### src/rtl/prog_counter_gen_if.sv
// Control and data bundle for prog_counter_gen.
// The master drives the counter commands and the slave returns the count and pad enables.
interface prog_counter_gen_if #(
  parameter int WIDTH = 8
);
  logic             en;
  logic             load_e;
  logic [WIDTH-1:0] load_val;
  logic             dir;
  logic [WIDTH-1:0] step;
  logic [WIDTH-1:0] max_val;
  logic             out_e;
  logic [WIDTH-1:0] out_data;
  logic [WIDTH-1:0] out_oe;
  logic             tc;

  modport master (
    output en, load_e, load_val, dir, step, max_val, out_e,
    input  out_data, out_oe, tc
  );

  modport slave (
    input  en, load_e, load_val, dir, step, max_val, out_e,
    output out_data, out_oe, tc
  );
endinterface

### src/rtl/prog_counter_gen.sv
// Loadable up/down counter with runtime step and bound, wrap or saturate at the rails,
// a registered terminal-count pulse and per-bit pad output enables.
module prog_counter_gen #(
  parameter int WIDTH     = 8,
  parameter int RESET_VAL = 0,
  parameter int SATURATE  = 0
) (
  input  logic                clk,
  input  logic                reset,
  prog_counter_gen_if.slave   bus
);

  localparam int EW = WIDTH + 2;

  logic [WIDTH-1:0] r_count;
  logic             r_tc;

  logic [EW-1:0]    w_count;
  logic [EW-1:0]    w_step;
  logic [EW-1:0]    w_max;
  logic [EW-1:0]    w_maxPlus1;
  logic [EW-1:0]    w_sum;
  logic [EW-1:0]    w_upWrap;
  logic [EW-1:0]    w_downWrap;
  logic [WIDTH-1:0] w_next;
  logic             w_nextTc;

  // Two guard bits keep the wrap arithmetic exact and make a down-wrap underflow visible.
  assign w_count    = {2'b00, r_count};
  assign w_step     = {2'b00, bus.step};
  assign w_max      = {2'b00, bus.max_val};
  assign w_maxPlus1 = w_max + EW'(1);
  assign w_sum      = w_count + w_step;
  assign w_upWrap   = w_sum - w_maxPlus1;
  assign w_downWrap = w_count + w_maxPlus1 - w_step;

  always_comb begin
    w_next   = r_count;
    w_nextTc = 1'b0;
    if (bus.load_e) begin
      w_next = (bus.load_val > bus.max_val) ? bus.max_val : bus.load_val;
    end else if (bus.en && (bus.step != '0)) begin
      if (r_count > bus.max_val) begin
        w_next   = bus.dir ? '0 : bus.max_val;
        w_nextTc = 1'b1;
      end else if (bus.dir) begin
        if (w_sum <= w_max) begin
          w_next = w_sum[WIDTH-1:0];
        end else begin
          w_nextTc = 1'b1;
          // Clamps only matter for an illegal step; they keep the count inside the bound.
          if (SATURATE != 0)        w_next = bus.max_val;
          else if (w_upWrap > w_max) w_next = bus.max_val;
          else                       w_next = w_upWrap[WIDTH-1:0];
        end
      end else begin
        if (r_count >= bus.step) begin
          w_next = r_count - bus.step;
        end else begin
          w_nextTc = 1'b1;
          if (SATURATE != 0)          w_next = '0;
          else if (w_downWrap > w_max) w_next = '0;
          else                         w_next = w_downWrap[WIDTH-1:0];
        end
      end
    end
  end

  always_ff @(posedge clk) begin
    if (reset) begin
      r_count <= WIDTH'(RESET_VAL);
      r_tc    <= 1'b0;
    end else begin
      r_count <= w_next;
      r_tc    <= w_nextTc;
    end
  end

  assign bus.out_data = r_count;
  assign bus.out_oe   = {WIDTH{bus.out_e}};
  assign bus.tc       = r_tc;

  // A step larger than the bound is a misuse of the counter.
  illegalStep: assert property (@(posedge clk) disable iff (reset)
                                (bus.en && !bus.load_e) |-> (bus.step <= bus.max_val));

endmodule
### src/flat_wrapper.sv
// flat-port wrapper written by rule: the top's interface ports become plain ports
module prog_counter_gen_flat 
#(
  parameter int WIDTH     = 8,
  parameter int RESET_VAL = 0,
  parameter int SATURATE  = 0
)
  (clk, reset, bus_en, bus_load_e, bus_load_val, bus_dir, bus_step, bus_max_val, bus_out_e, bus_out_data, bus_out_oe, bus_tc);
  prog_counter_gen_if #(.WIDTH(WIDTH)) bus_i ();
  input  logic clk;
  input  logic reset;
  input wire logic [$bits(bus_i.en)-1:0] bus_en;
  input wire logic [$bits(bus_i.load_e)-1:0] bus_load_e;
  input wire logic [$bits(bus_i.load_val)-1:0] bus_load_val;
  input wire logic [$bits(bus_i.dir)-1:0] bus_dir;
  input wire logic [$bits(bus_i.step)-1:0] bus_step;
  input wire logic [$bits(bus_i.max_val)-1:0] bus_max_val;
  input wire logic [$bits(bus_i.out_e)-1:0] bus_out_e;
  output wire logic [$bits(bus_i.out_data)-1:0] bus_out_data;
  output wire logic [$bits(bus_i.out_oe)-1:0] bus_out_oe;
  output wire logic [$bits(bus_i.tc)-1:0] bus_tc;
  assign bus_i.en = bus_en;
  assign bus_i.load_e = bus_load_e;
  assign bus_i.load_val = bus_load_val;
  assign bus_i.dir = bus_dir;
  assign bus_i.step = bus_step;
  assign bus_i.max_val = bus_max_val;
  assign bus_i.out_e = bus_out_e;
  assign bus_out_data = bus_i.out_data;
  assign bus_out_oe = bus_i.out_oe;
  assign bus_tc = bus_i.tc;
  prog_counter_gen #(.WIDTH(WIDTH), .RESET_VAL(RESET_VAL), .SATURATE(SATURATE)) u_core (.clk(clk), .reset(reset), .bus(bus_i));
endmodule
### config.mk
export PLATFORM = asap7
export DESIGN_NAME = prog_counter_gen_flat
export DESIGN_NICKNAME = d
export VERILOG_FILES = /design/src/rtl/prog_counter_gen_if.sv /design/src/rtl/prog_counter_gen.sv /design/src/flat_wrapper.sv
export SDC_FILE = /design/constraint.sdc
export NUM_CORES = 1
export LEC_CHECK = 0
export ABC_CLOCK_PERIOD_IN_PS = 1390
export BUFFER_PORTS_ARGS = -buffer_cell BUFx2_ASAP7_75t_R
export CELL_PAD_IN_SITES_DETAIL_PLACEMENT = 1
export CELL_PAD_IN_SITES_GLOBAL_PLACEMENT = 1
export CORE_MARGIN = 1
export CORE_UTILIZATION = 47
export CORNER = WC
export DETAILED_ROUTE_END_ITERATION = 10
export GPL_TIMING_DRIVEN = 0
export PLACE_DENSITY = 0.84
export REMOVE_ABC_BUFFERS = 1
export SETUP_SLACK_MARGIN = 40.0
export SYNTH_ARGS = -nofsm -noshare
export SYNTH_HDL_FRONTEND = slang
export SYNTH_SLANG_ARGS = --single-unit
### constraint.sdc
# times in ps, capacitances in fF
create_clock -name clk -period 1390 [get_ports clk]
set_input_delay 69.5 -clock clk [delete_from_list [all_inputs] [get_ports clk]]
set_output_delay 69.5 -clock clk [all_outputs]
set_load 2 [all_outputs]
==> results.txt, run 1 <==
M4 Wirelength -> 88 um
Area of the multi-input gates -> 47.9 um2
WL/cell -> 2.34 um
TritonCTS clock tree -> done
Synth top area share -> 0.108
Setup CP Type -> reg -> reg
Die area -> 168 um2
Overflow after GRT -> 0
Pwr/cell area -> 3050 nW/um2
Final Hold Vio Count -> 0
Status -> complete, no violations
First drt pass iteration count -> 4
Fmax achieved -> 0.874 GHz
DR vias -> 4,630
Clock Skew -> 2.04 ps
Core area -> 118 um2
GR Util All Layers -> 0.0972
Reg clk slew, reported paths -> 22 ps
Critical path arrival -> 1208 ps
Ports -> 47
Fill count -> 858
Max-cap violations -> 0
LEAKAGE -> 575 nW
CTS Buf Count -> 3
Mapped Cells -> 491
Hold Crit Class -> in -> reg
N_diodes -> 0
CTS root buffer -> BUFx4
Max clock buf depth -> 2
Vias per cell -> 8.07
Detail Route Antenna Nets -> 0
Final Wtd Congestion -> 0.555
Top cells by area, synth -> XNOR2x2, MAJx2, FAx1
Area Growth Syn to Fin -> 4.18%
Critical path fanouts, max -> 8
Final Max Slew Viols -> 0
Setup TNS Final -> 0 ps
Detail Placement HPWL -> 1150 um
Register area share after synthesis -> 0.0465
Placed inst area -> 58.5 um2
Final period util -> 0.823
H-tree levels -> 1
Wire length on M3 -> 699 um
Syn_area_per_cell -> 0.115 um2
FF+latch area -> 2.62 um2
Port buffer count -> 37
Global-route wire length before repair -> 2130 um
Worst-margin pin slew -> 215 ps
# setup viols final -> 0
Skew-Pair Late Insertion Delay -> 68 ps
# Post-CTS Setup Buffers -> 0
Setup crit end kind -> register
Final wirelength -> 1340 um
Synth Register Bits -> 9
RSZ-0062 raised after global routing -> no
DP Cell Count -> 570
Number of global-route vias before repair -> 4,295
Row Count -> 40
Synth Cell Area -> 56.5 um2
CP Launch Type -> register
Slew Limit Headroom -> 0.329
# hold bufs at CTS -> 0
Min Tclk post-route -> 1144 ps
DRC Markers -> 0
Ys async rst share -> 0
DR iter-0 viols -> 97
M2 wire length -> 527 um
Chip height -> 13.0 um
NumNets Final -> 543
VDD IR max -> 1.46 mV
Largest net degree at the start of global routing -> 18
Layout Utilization -> 0.499
Share of layout cells above drive strength 1 -> 0.441
Leading area contributor after synthesis -> XNOR2x2
Post-CTS Resized -> 0
Initial Utilization -> 0.479
Die Wd -> 13.0 um
Yosys cell types -> 46
Clk sinks -> 9
Synth warnings -> 1
Post-Layout Inst Area -> 58.8 um2
CP Data Required Time -> 1454 ps
Main synth FF type -> DFFHQNx1
Post-Layout Cell Count -> 574
==> sequential cells by signal (all words and copies together) (netlist names) <==
name / flops
u_core.bus.tc: 1
u_core.bus.out_data: 8
==> layout by cell type, fill, tap and decap left out, types with 13 or more instances in the layout <==
cell type   n
OA21x2     18
MAJx2      38
NAND2x1    26
INVx1      57
AO21x1     36
AND3x1     13
BUFx2      38
XNOR2x2    38
AOI21x1    15
OAI21x1    13
FAx1       18
AND2x2     34
AO221x1    24
==> area by class of cell <==
class / instances / share of cell area
inverter: 64 / 0.0498
tap: 80 / 0.0397
multi-input combinational: 380 / 0.814
clock buffer: 4 / 0.00644
sequential: 9 / 0.0446
timing repair buffer: 37 / 0.0458
==> report_power, final <==
part	leakage, nW	internal (mW)	switching [mW]	total, mW
clock	5.89	0.00357	0.00233	0.00590
combinational	544	0.0780	0.0822	0.161
sequential	25.1	0.00857	0.00412	0.0127
total	575	0.0901	0.0886	0.179
==> final timing paths <==
path                          startpoint                endpoint  slack, ps  cells after the start
setup / recovery  u_core.bus.out_data[0]  u_core.bus.out_data[1]        246                     20
hold / removal                bus_load_e           u_core.bus.tc         62                      3
setup reg to reg  u_core.bus.out_data[0]  u_core.bus.out_data[1]        246                     20
hold reg to reg   u_core.bus.out_data[1]  u_core.bus.out_data[1]        145                      2
==> cell families (layout without fill, tap and decap cells) <==
logic type / count (synthesis) / after routing / share of synthesized area
adder cells (fa/ha/maj): 56 / 56 / 0.153
AO/OA/AOI/OAI: 151 / 151 / 0.338
buffers and inverters: 102 / 105 / 0.106
AND/OR/NAND/NOR: 122 / 122 / 0.210
flip-flops: 9 / 9 / 0.0465
XOR/XNOR: 51 / 51 / 0.146
==> Yosys cell counts (2+ instances only) <==
| cell type | number |
|---|---|
| BUFx2 | 29 |
| NAND3x1 | 5 |
| AO22x1 | 5 |
| AO32x1 | 7 |
| NOR3x1 | 2 |
| OAI21x1 | 13 |
| XNOR2x2 | 38 |
| OR3x1 | 6 |
| AND4x2 | 2 |
| OA211x2 | 8 |
| OR5x1 | 3 |
| XNOR2x1 | 6 |
| FAx1 | 18 |
| AOI221x1 | 2 |
| AOI211x1 | 4 |
| AND2x2 | 34 |
| AND4x1 | 5 |
| INVx1 | 57 |
| OA21x2 | 18 |
| BUFx6f | 2 |
| BUFx3 | 6 |
| XOR2x2 | 7 |
| AOI22x1 | 3 |
| DFFHQNx1 | 9 |
| INVx2 | 6 |
| MAJx2 | 38 |
| OR2x2 | 8 |
| AO21x1 | 36 |
| NOR2x1 | 7 |
| OA31x2 | 8 |
| AO31x2 | 2 |
| OR4x1 | 8 |
| AND3x1 | 13 |
| AOI21x1 | 15 |
| AO211x2 | 2 |
| AO221x1 | 24 |
| NAND2x1 | 26 |
==> worst max-delay path, stage by stage (launching register included) <==
cell and delay [ps]:
DFFHQNx1 130, INVx1 34, AND2x2 42, FAx1 153, OA21x2 69, OAI22x1 21, OR2x2 50, FAx1 41
INVx1 37, FAx1 99, INVx1 35, AO22x1 50, OA21x2 40, AO31x2 31, AO32x1 48, AOI22x1 23
AOI22x1 42, NOR3x2 39, OA21x2 52, AO221x1 49, AO32x1 50
==> stage by stage <==
stage                     setup WS [ps]  total power, mW  hold slack [ps]
after floorplan                     348            0.152             79.6
after global placement              270            0.170              135
after detailed placement            248            0.173              136
after CTS                           240            0.179             60.6
after global routing                194            0.187             64.4
final                               246            0.179             61.6
==> per-layer routing <==
| metal | global-route usage | up-vias |
|---|---|---|
| M4 | 0.0122 | 30 |
| M1 | - | 1697 |
| M3 | 0.213 | 222 |
| M5 | 0.0126 | 9 |
| M7 | 0 | - |
| M6 | 0.000375 | 0 |
| M2 | 0.229 | 2672 |
No activity file was read; power rests on OpenSTA's default activity.
==> run 2, diff against run 1 <==
--- a/config.mk
+++ b/config.mk
@@ -5,16 +5,17 @@
 export SDC_FILE = /design/constraint.sdc
 export NUM_CORES = 1
 export LEC_CHECK = 0
-export ABC_CLOCK_PERIOD_IN_PS = 1390
+export ABC_AREA = 1
+export ABC_CLOCK_PERIOD_IN_PS = 970
 export BUFFER_PORTS_ARGS = -buffer_cell BUFx2_ASAP7_75t_R
 export CELL_PAD_IN_SITES_DETAIL_PLACEMENT = 1
 export CELL_PAD_IN_SITES_GLOBAL_PLACEMENT = 1
 export CORE_MARGIN = 1
-export CORE_UTILIZATION = 47
+export CORE_UTILIZATION = 43
 export CORNER = WC
 export DETAILED_ROUTE_END_ITERATION = 10
 export GPL_TIMING_DRIVEN = 0
-export PLACE_DENSITY = 0.84
+export PLACE_DENSITY = 0.82
 export REMOVE_ABC_BUFFERS = 1
 export SETUP_SLACK_MARGIN = 40.0
 export SYNTH_ARGS = -nofsm -noshare
==> constraint.sdc (replaced) <==
# times in ps, capacitances in fF
create_clock -name clk -period 970 [get_ports clk]
set_input_delay 48.5 -clock clk [delete_from_list [all_inputs] [get_ports clk]]
set_output_delay 48.5 -clock clk [all_outputs]
set_load 2 [all_outputs]
==> run 2 against run 1 <==
  * Clock skew increased by 0.25 ps
  * Clock power increased by 41%
  * Via count increased by 8.2%
  * Sequential share of layout area decreased by 0.59 points
  * Area after synthesis increased by 13%
  * Cell area increased by 17%
  * Global-route usage decreased by 0.15 points
  * Sequential cell count unchanged
  * Synthesized cell count increased by 23%
  * Critical endpoint is now u_core.bus.out_data[5]
==> results.txt, run 2 <==
Fmax achieved -> 1.11 GHz
Overflow after GRT -> 0
Core area -> 144 um2
Min-delay src -> reset
Final period util -> 0.928
Most instantiated library cell after synthesis -> INVx1
TritonCTS clock tree -> done
LEAKAGE -> 681 nW
Register area share after synthesis -> 0.0412
Post-Layout Inst Area -> 68.6 um2
Synth Register Bits -> 9
Max FFs per register -> 8
Row Count -> 44
DR vias -> 5,008
Hold Crit Class -> in -> reg
Commonest cells after routing, fill and taps aside -> INVx1, NOR2x1, NAND2x1, BUFx2, OAI21x1
Port buffer count -> 37
Commonest non-fill, non-tap cell in the layout -> INVx1
Pwr/cell area -> 3430 nW/um2
Vias per cell -> 6.88
Clock Skew -> 2.29 ps
# setup viols final -> 0
Final Total Pwr -> 0.235 mW
Main synth FF type -> DFFHQNx1
GR Util All Layers -> 0.0957
First drt pass iteration count -> 4
VDD IR max -> 0.683 mV
Largest net degree at the start of global routing -> 16
Min Tclk post-route -> 901 ps
Synth warnings -> 1
WL/cell -> 2.11 um
Number of global-route vias before repair -> 4,936
N_diodes -> 0
Chip height -> 14.2 um
Worst R2R Setup Slack -> 69 ps
Skew-Pair Late Insertion Delay -> 68 ps
Reg clk slew, reported paths -> 22 ps
CTS root buffer -> BUFx4
Hold Path Sink -> u_core.bus.out_data[7]
Max-cap violations -> 0
Worst Hold Slack -> 18.9 ps
Critical path fanouts, max -> 6
Die area -> 201 um2
Final Wtd Congestion -> 0.573
Clk sinks -> 9
Syn_area_per_cell -> 0.105 um2
DR iter-0 viols -> 97
# hold bufs at CTS -> 0
Synth Cell Area -> 63.7 um2
Initial Utilization -> 0.443
Yosys cell types -> 42
Final wirelength -> 1540 um
Hold depth -> 2
R2R depth -> 21
Fill count -> 1,104
NumNets Final -> 689
Commonest cells post-synth -> INVx1, NOR2x1, NAND2x1
DRC Markers -> 0
CTS Buf Count -> 3
Global-route wire length before repair -> 2420 um
RSZ-0062 raised after global routing -> no
CP Launch Type -> register
DP Cell Count -> 701
Final Hold Vio Count -> 0
Die Wd -> 14.2 um
Post-Layout Cell Count -> 728
Ports -> 47
Detail Placement HPWL -> 1330 um
Area of the multi-input gates -> 54.0 um2
H-tree levels -> 1
Status -> complete, no violations
Worst-margin pin slew -> 213 ps
Setup TNS Final -> 0 ps
CP Data Required Time -> 1019 ps
Slew Limit Headroom -> 0.335
Critical path arrival -> 949 ps
Setup crit end kind -> register
Share of layout cells above drive strength 1 -> 0.345
Detail Route Antenna Nets -> 0
FF+latch area -> 2.65 um2
Mapped Cells -> 606
Leading area contributor after synthesis -> OAI21x1
Reg2Reg Capture Point -> u_core.bus.out_data[5]
Top cells by area, synth -> OAI21x1, NOR2x1, XOR2x2
Final Max Slew Viols -> 0
Setup CP Type -> reg -> reg
RR Startpoint -> u_core.bus.out_data[1]
Max clock buf depth -> 2
Synth top area share -> 0.101
Ys async rst share -> 0
Placed inst area -> 66.2 um2
Area Growth Syn to Fin -> 7.57%
==> run 2: cell types whose count changed in the layout (fill, tap and decap cells not counted), moves of 15 or more <==
| cell | before | now |
|---|---|---|
| NOR2x1 | 7 | 67 |
| OAI21x1 | 13 | 55 |
| NAND2x1 | 26 | 61 |
| AOI21x1 | 15 | 48 |
| XOR2x2 | 7 | 35 |
| XNOR2x2 | 38 | 12 |
| MAJx2 | 38 | 13 |
| INVx1 | 57 | 81 |
| AO221x1 | 24 | 2 |
| BUFx2 | 38 | 57 |
| OA21x2 | 18 | 33 |
==> run 2: cell type report <==
cell class,count,share of cell area
Inverter,96,0.0653
Clock buffer,4,0.00553
Tap cell,88,0.0374
Multi-Input combinational cell,471,0.788
Sequential cell,9,0.0387
Timing Repair Buffer,60,0.0655
==> run 2: what timing repair did <==
item | CTS | global route
endpoints found under the setup margin | 8 | 8
gates resized for setup | 3 | 3
pin swaps | 6 | 9
setup buffers | 12 | 11
==> run 2: metal layers <==
layer | vias to the layer above | track usage | wire length [um]
M7 | - | 0 | 0
M4 | 33 | 0.0137 | 80
M6 | 0 | 0.000327 | 0
M1 | 1976 | - | -
M5 | 9 | 0.0141 | 31
M2 | 2798 | 0.209 | 591
M3 | 192 | 0.219 | 834
==> run 2: cell families after synthesis <==
group,count (synthesis),synth area share
AO/OA/AOI/OAI,186,0.323
XOR/XNOR,50,0.127
adder cells (fa/ha/maj),31,0.0844
buffers and inverters,126,0.113
flip-flops,9,0.0412
AND/OR/NAND/NOR,204,0.311
==> run 2: worst max path at each step <==
| stage | startpoint | endpoint | slack, ps | depth (start not counted) |
|---|---|---|---|---|
| 2_1_floorplan | u_core.bus.out_data[1] | u_core.bus.out_data[6] | 23 | 20 |
| 3_3_place_gp | u_core.bus.out_data[1] | u_core.bus.out_data[5] | -67 | 20 |
| 3_5_place_dp | u_core.bus.out_data[1] | u_core.bus.out_data[5] | -87 | 20 |
| 4_1_cts | bus_max_val[1] | u_core.bus.out_data[2] | 49 | 23 |
| 5_1_grt | u_core.bus.out_data[1] | u_core.bus.out_data[5] | 35 | 21 |
| 6_report | u_core.bus.out_data[1] | u_core.bus.out_data[5] | 69 | 21 |
==> run 2: power breakdown <==
| group | switching (mW) | total [mW] | internal, mW | leakage (nW) |
|---|---|---|---|---|
| logic | 0.121 | 0.212 | 0.0909 | 648 |
| registers | 0.00335 | 0.0143 | 0.0109 | 26.3 |
| clock network | 0.00319 | 0.00830 | 0.00511 | 5.89 |
==> run 2: metrics by stage <==
step | setup slack [ps] | utilization
3_3_place_gp | -67.0 | 0.461
2_1_floorplan | 23.3 | -
6_report | 69.4 | 0.477
5_1_grt | 34.8 | 0.477
3_5_place_dp | -87.1 | 0.461
4_1_cts | 48.6 | 0.471
==> run 2: critical path, cell delays in order, from the launching register on <==
cell and delay [ps]:
DFFHQNx1 93, INVx2 35, FAx1 54, INVx1 40
FAx1 60, INVx1 38, FAx1 56, INVx2 29
FAx1 51, OAI21x1 28, AOI21x1 33, XOR2x2 55
XOR2x2 57, INVx1 17, AOI21x1 42, AOI21x1 37
AOI21x1 32, BUFx6f 39, NOR2x1 19, OAI21x1 24
NAND2x1 18, AOI21x1 19
==> run 3, diff against run 2 <==
--- a/config.mk
+++ b/config.mk
@@ -6,16 +6,15 @@
 export NUM_CORES = 1
 export LEC_CHECK = 0
 export ABC_AREA = 1
-export ABC_CLOCK_PERIOD_IN_PS = 970
+export ABC_CLOCK_PERIOD_IN_PS = 1090
 export BUFFER_PORTS_ARGS = -buffer_cell BUFx2_ASAP7_75t_R
 export CELL_PAD_IN_SITES_DETAIL_PLACEMENT = 1
 export CELL_PAD_IN_SITES_GLOBAL_PLACEMENT = 1
-export CORE_MARGIN = 1
-export CORE_UTILIZATION = 43
+export CORE_UTILIZATION = 51
 export CORNER = WC
 export DETAILED_ROUTE_END_ITERATION = 10
 export GPL_TIMING_DRIVEN = 0
-export PLACE_DENSITY = 0.82
+export PLACE_DENSITY = 0.91
 export REMOVE_ABC_BUFFERS = 1
 export SETUP_SLACK_MARGIN = 40.0
 export SYNTH_ARGS = -nofsm -noshare
==> constraint.sdc (replaced) <==
# times in ps, capacitances in fF
create_clock -name clk -period 1090 [get_ports clk]
set_input_delay 54.5 -clock clk [delete_from_list [all_inputs] [get_ports clk]]
set_output_delay 54.5 -clock clk [all_outputs]
set_load 2 [all_outputs]
==> run 3 against run 2 <==
  * Clock power decreased by 10%
  * Fmax decreased by 11%
  * Utilization increased by 6.4 points
==> results.txt, run 3 (same netlist as run 2, synthesis figures left out) <==
Worst R2R Setup Slack -> 81 ps
Overflow after GRT -> 0
Setup crit end kind -> register
Fmax achieved -> 0.991 GHz
Slew Limit Headroom -> 0.308
Setup TNS Final -> 0 ps
DRC Markers -> 0
Area Growth Syn to Fin -> 4.48%
VDD IR max -> 1.15 mV
Layout Utilization -> 0.541
Min-delay src -> reset
Commonest non-fill, non-tap cell in the layout -> INVx1
Post-Layout Inst Area -> 66.6 um2
Die Wd -> 13.2 um
WP buf/inv -> 4
R2R depth -> 20
Core area -> 123 um2
Hold depth -> 2
Min Tclk post-route -> 1009 ps
Reg2Reg Capture Point -> u_core.bus.out_data[5]
Setup CP Type -> reg -> reg
First drt pass iteration count -> 3
DR vias -> 4,967
Pwr/cell area -> 3020 nW/um2
Crit-path most repeated cell -> AOI21x1
Detail Placement HPWL -> 1350 um
Max clock buf depth -> 2
Row Count -> 41
# setup viols final -> 0
Max-cap violations -> 0
CTS Buf Count -> 3
Initial Utilization -> 0.518
Critical path arrival -> 1058 ps
GR Util All Layers -> 0.110
Final wirelength -> 1560 um
Die area -> 174 um2
Skew-Pair Late Insertion Delay -> 68 ps
RR Startpoint -> u_core.bus.out_data[0]
N_diodes -> 0
Port buffer count -> 37
M2 wire length -> 537 um
Chip height -> 13.2 um
CP Launch Type -> register
Reg clk slew, reported paths -> 23 ps
Final Wtd Congestion -> 0.574
Wire length on M3 -> 867 um
DR iter-0 viols -> 65
H-tree levels -> 1
RSZ-0062 raised after global routing -> no
Ports -> 47
Delay-heaviest family, CP -> compound AO/OA/AOI/OAI gates
Clock Skew -> 2.61 ps
Worst-margin pin slew -> 221 ps
Critical path fanouts, max -> 7
Placed inst area -> 66.0 um2
Critical path, cell by cell -> NOR2x1, FAx1, INVx1, FAx1, INVx1, FAx1, INVx2, FAx1, OAI21x1, AOI21x1, XOR2x2, XOR2x2, INVx1, AOI21x1, AOI21x1, AOI21x1, NOR2x1, OAI21x1, NAND2x1, AOI21x1
WL/cell -> 2.22 um
CTS root buffer -> BUFx4
CP max stage delay -> 117 ps
Hold Crit Class -> in -> reg
LEAKAGE -> 651 nW
Max FFs per register -> 8
Hold Path Sink -> u_core.bus.out_data[7]
Commonest cells after routing, fill and taps aside -> INVx1, NOR2x1, NAND2x1, OAI21x1, AOI21x1
Final Hold Vio Count -> 0
# hold bufs at CTS -> 0
Detail Route Antenna Nets -> 0
Global-route wire length before repair -> 2510 um
Worst Hold Slack -> 25.4 ps
Final Total Pwr -> 0.201 mW
Vias per cell -> 7.09
M4 Wirelength -> 113 um
Largest net degree at the start of global routing -> 16
Status -> complete, no violations
Final Max Slew Viols -> 0
TritonCTS clock tree -> done
Final period util -> 0.926
NumNets Final -> 668
Number of global-route vias before repair -> 5,046
Share of layout cells above drive strength 1 -> 0.315
Clk sinks -> 9
Cell with the largest stage delay on the worst path -> DFFHQNx1
CP Data Required Time -> 1139 ps
==> run 3: per-stage QoR <==
stage,instances,worst slack (ps)
3_3_place_gp,695,61.9
5_1_grt,701,39.9
6_report,701,80.9
2_1_floorplan,576,143
4_1_cts,699,42.2
3_5_place_dp,695,42.9
==> run 3: worst max path at each step <==
stage                                       from                     end  slack (ps)  cells past startpoint
after floorplan           u_core.bus.out_data[1]  u_core.bus.out_data[6]         143                     20
after global placement    u_core.bus.out_data[1]  u_core.bus.out_data[4]          62                     20
after detailed placement  u_core.bus.out_data[1]  u_core.bus.out_data[5]          43                     20
after CTS                 u_core.bus.out_data[1]  u_core.bus.out_data[7]          42                     20
after global routing      u_core.bus.out_data[0]  u_core.bus.out_data[5]          40                     20
final                     u_core.bus.out_data[0]  u_core.bus.out_data[5]          81                     20
==> run 3: area by class of cell <==
class / count / area [um2]
clock buffers: 4 / 0.379
fillers: 971 / 56.6
inverters: 96 / 4.46
multi-input cells: 471 / 53.9
flip-flops and latches: 9 / 2.62
well taps: 82 / 2.39
repair buffers: 39 / 2.86
==> run 3: layer usage <==
| layer | part of all wire | track usage | vias to the layer above |
|---|---|---|---|
| M1 | - | - | 1933 |
| M2 | 0.34 | 0.233 | 2752 |
| M3 | 0.56 | 0.259 | 238 |
| M4 | 0.073 | 0.0172 | 35 |
| M5 | 0.024 | 0.0180 | 9 |
| M6 | 0 | 0.000356 | 0 |
| M7 | 0 | 0 | - |
==> run 3: what timing repair did <==
item,in CTS,in global routing
setup buffers,0,2
setup endpoints to repair,0,7
gates resized for setup,0,1
==> run 3: power breakdown <==
| part | total [mW] | switching, mW | internal [mW] |
|---|---|---|---|
| combinational | 0.181 | 0.105 | 0.0746 |
| sequential | 0.0133 | 0.00367 | 0.00959 |
| clock | 0.00743 | 0.00288 | 0.00455 |
| total | 0.201 | 0.112 | 0.0887 |
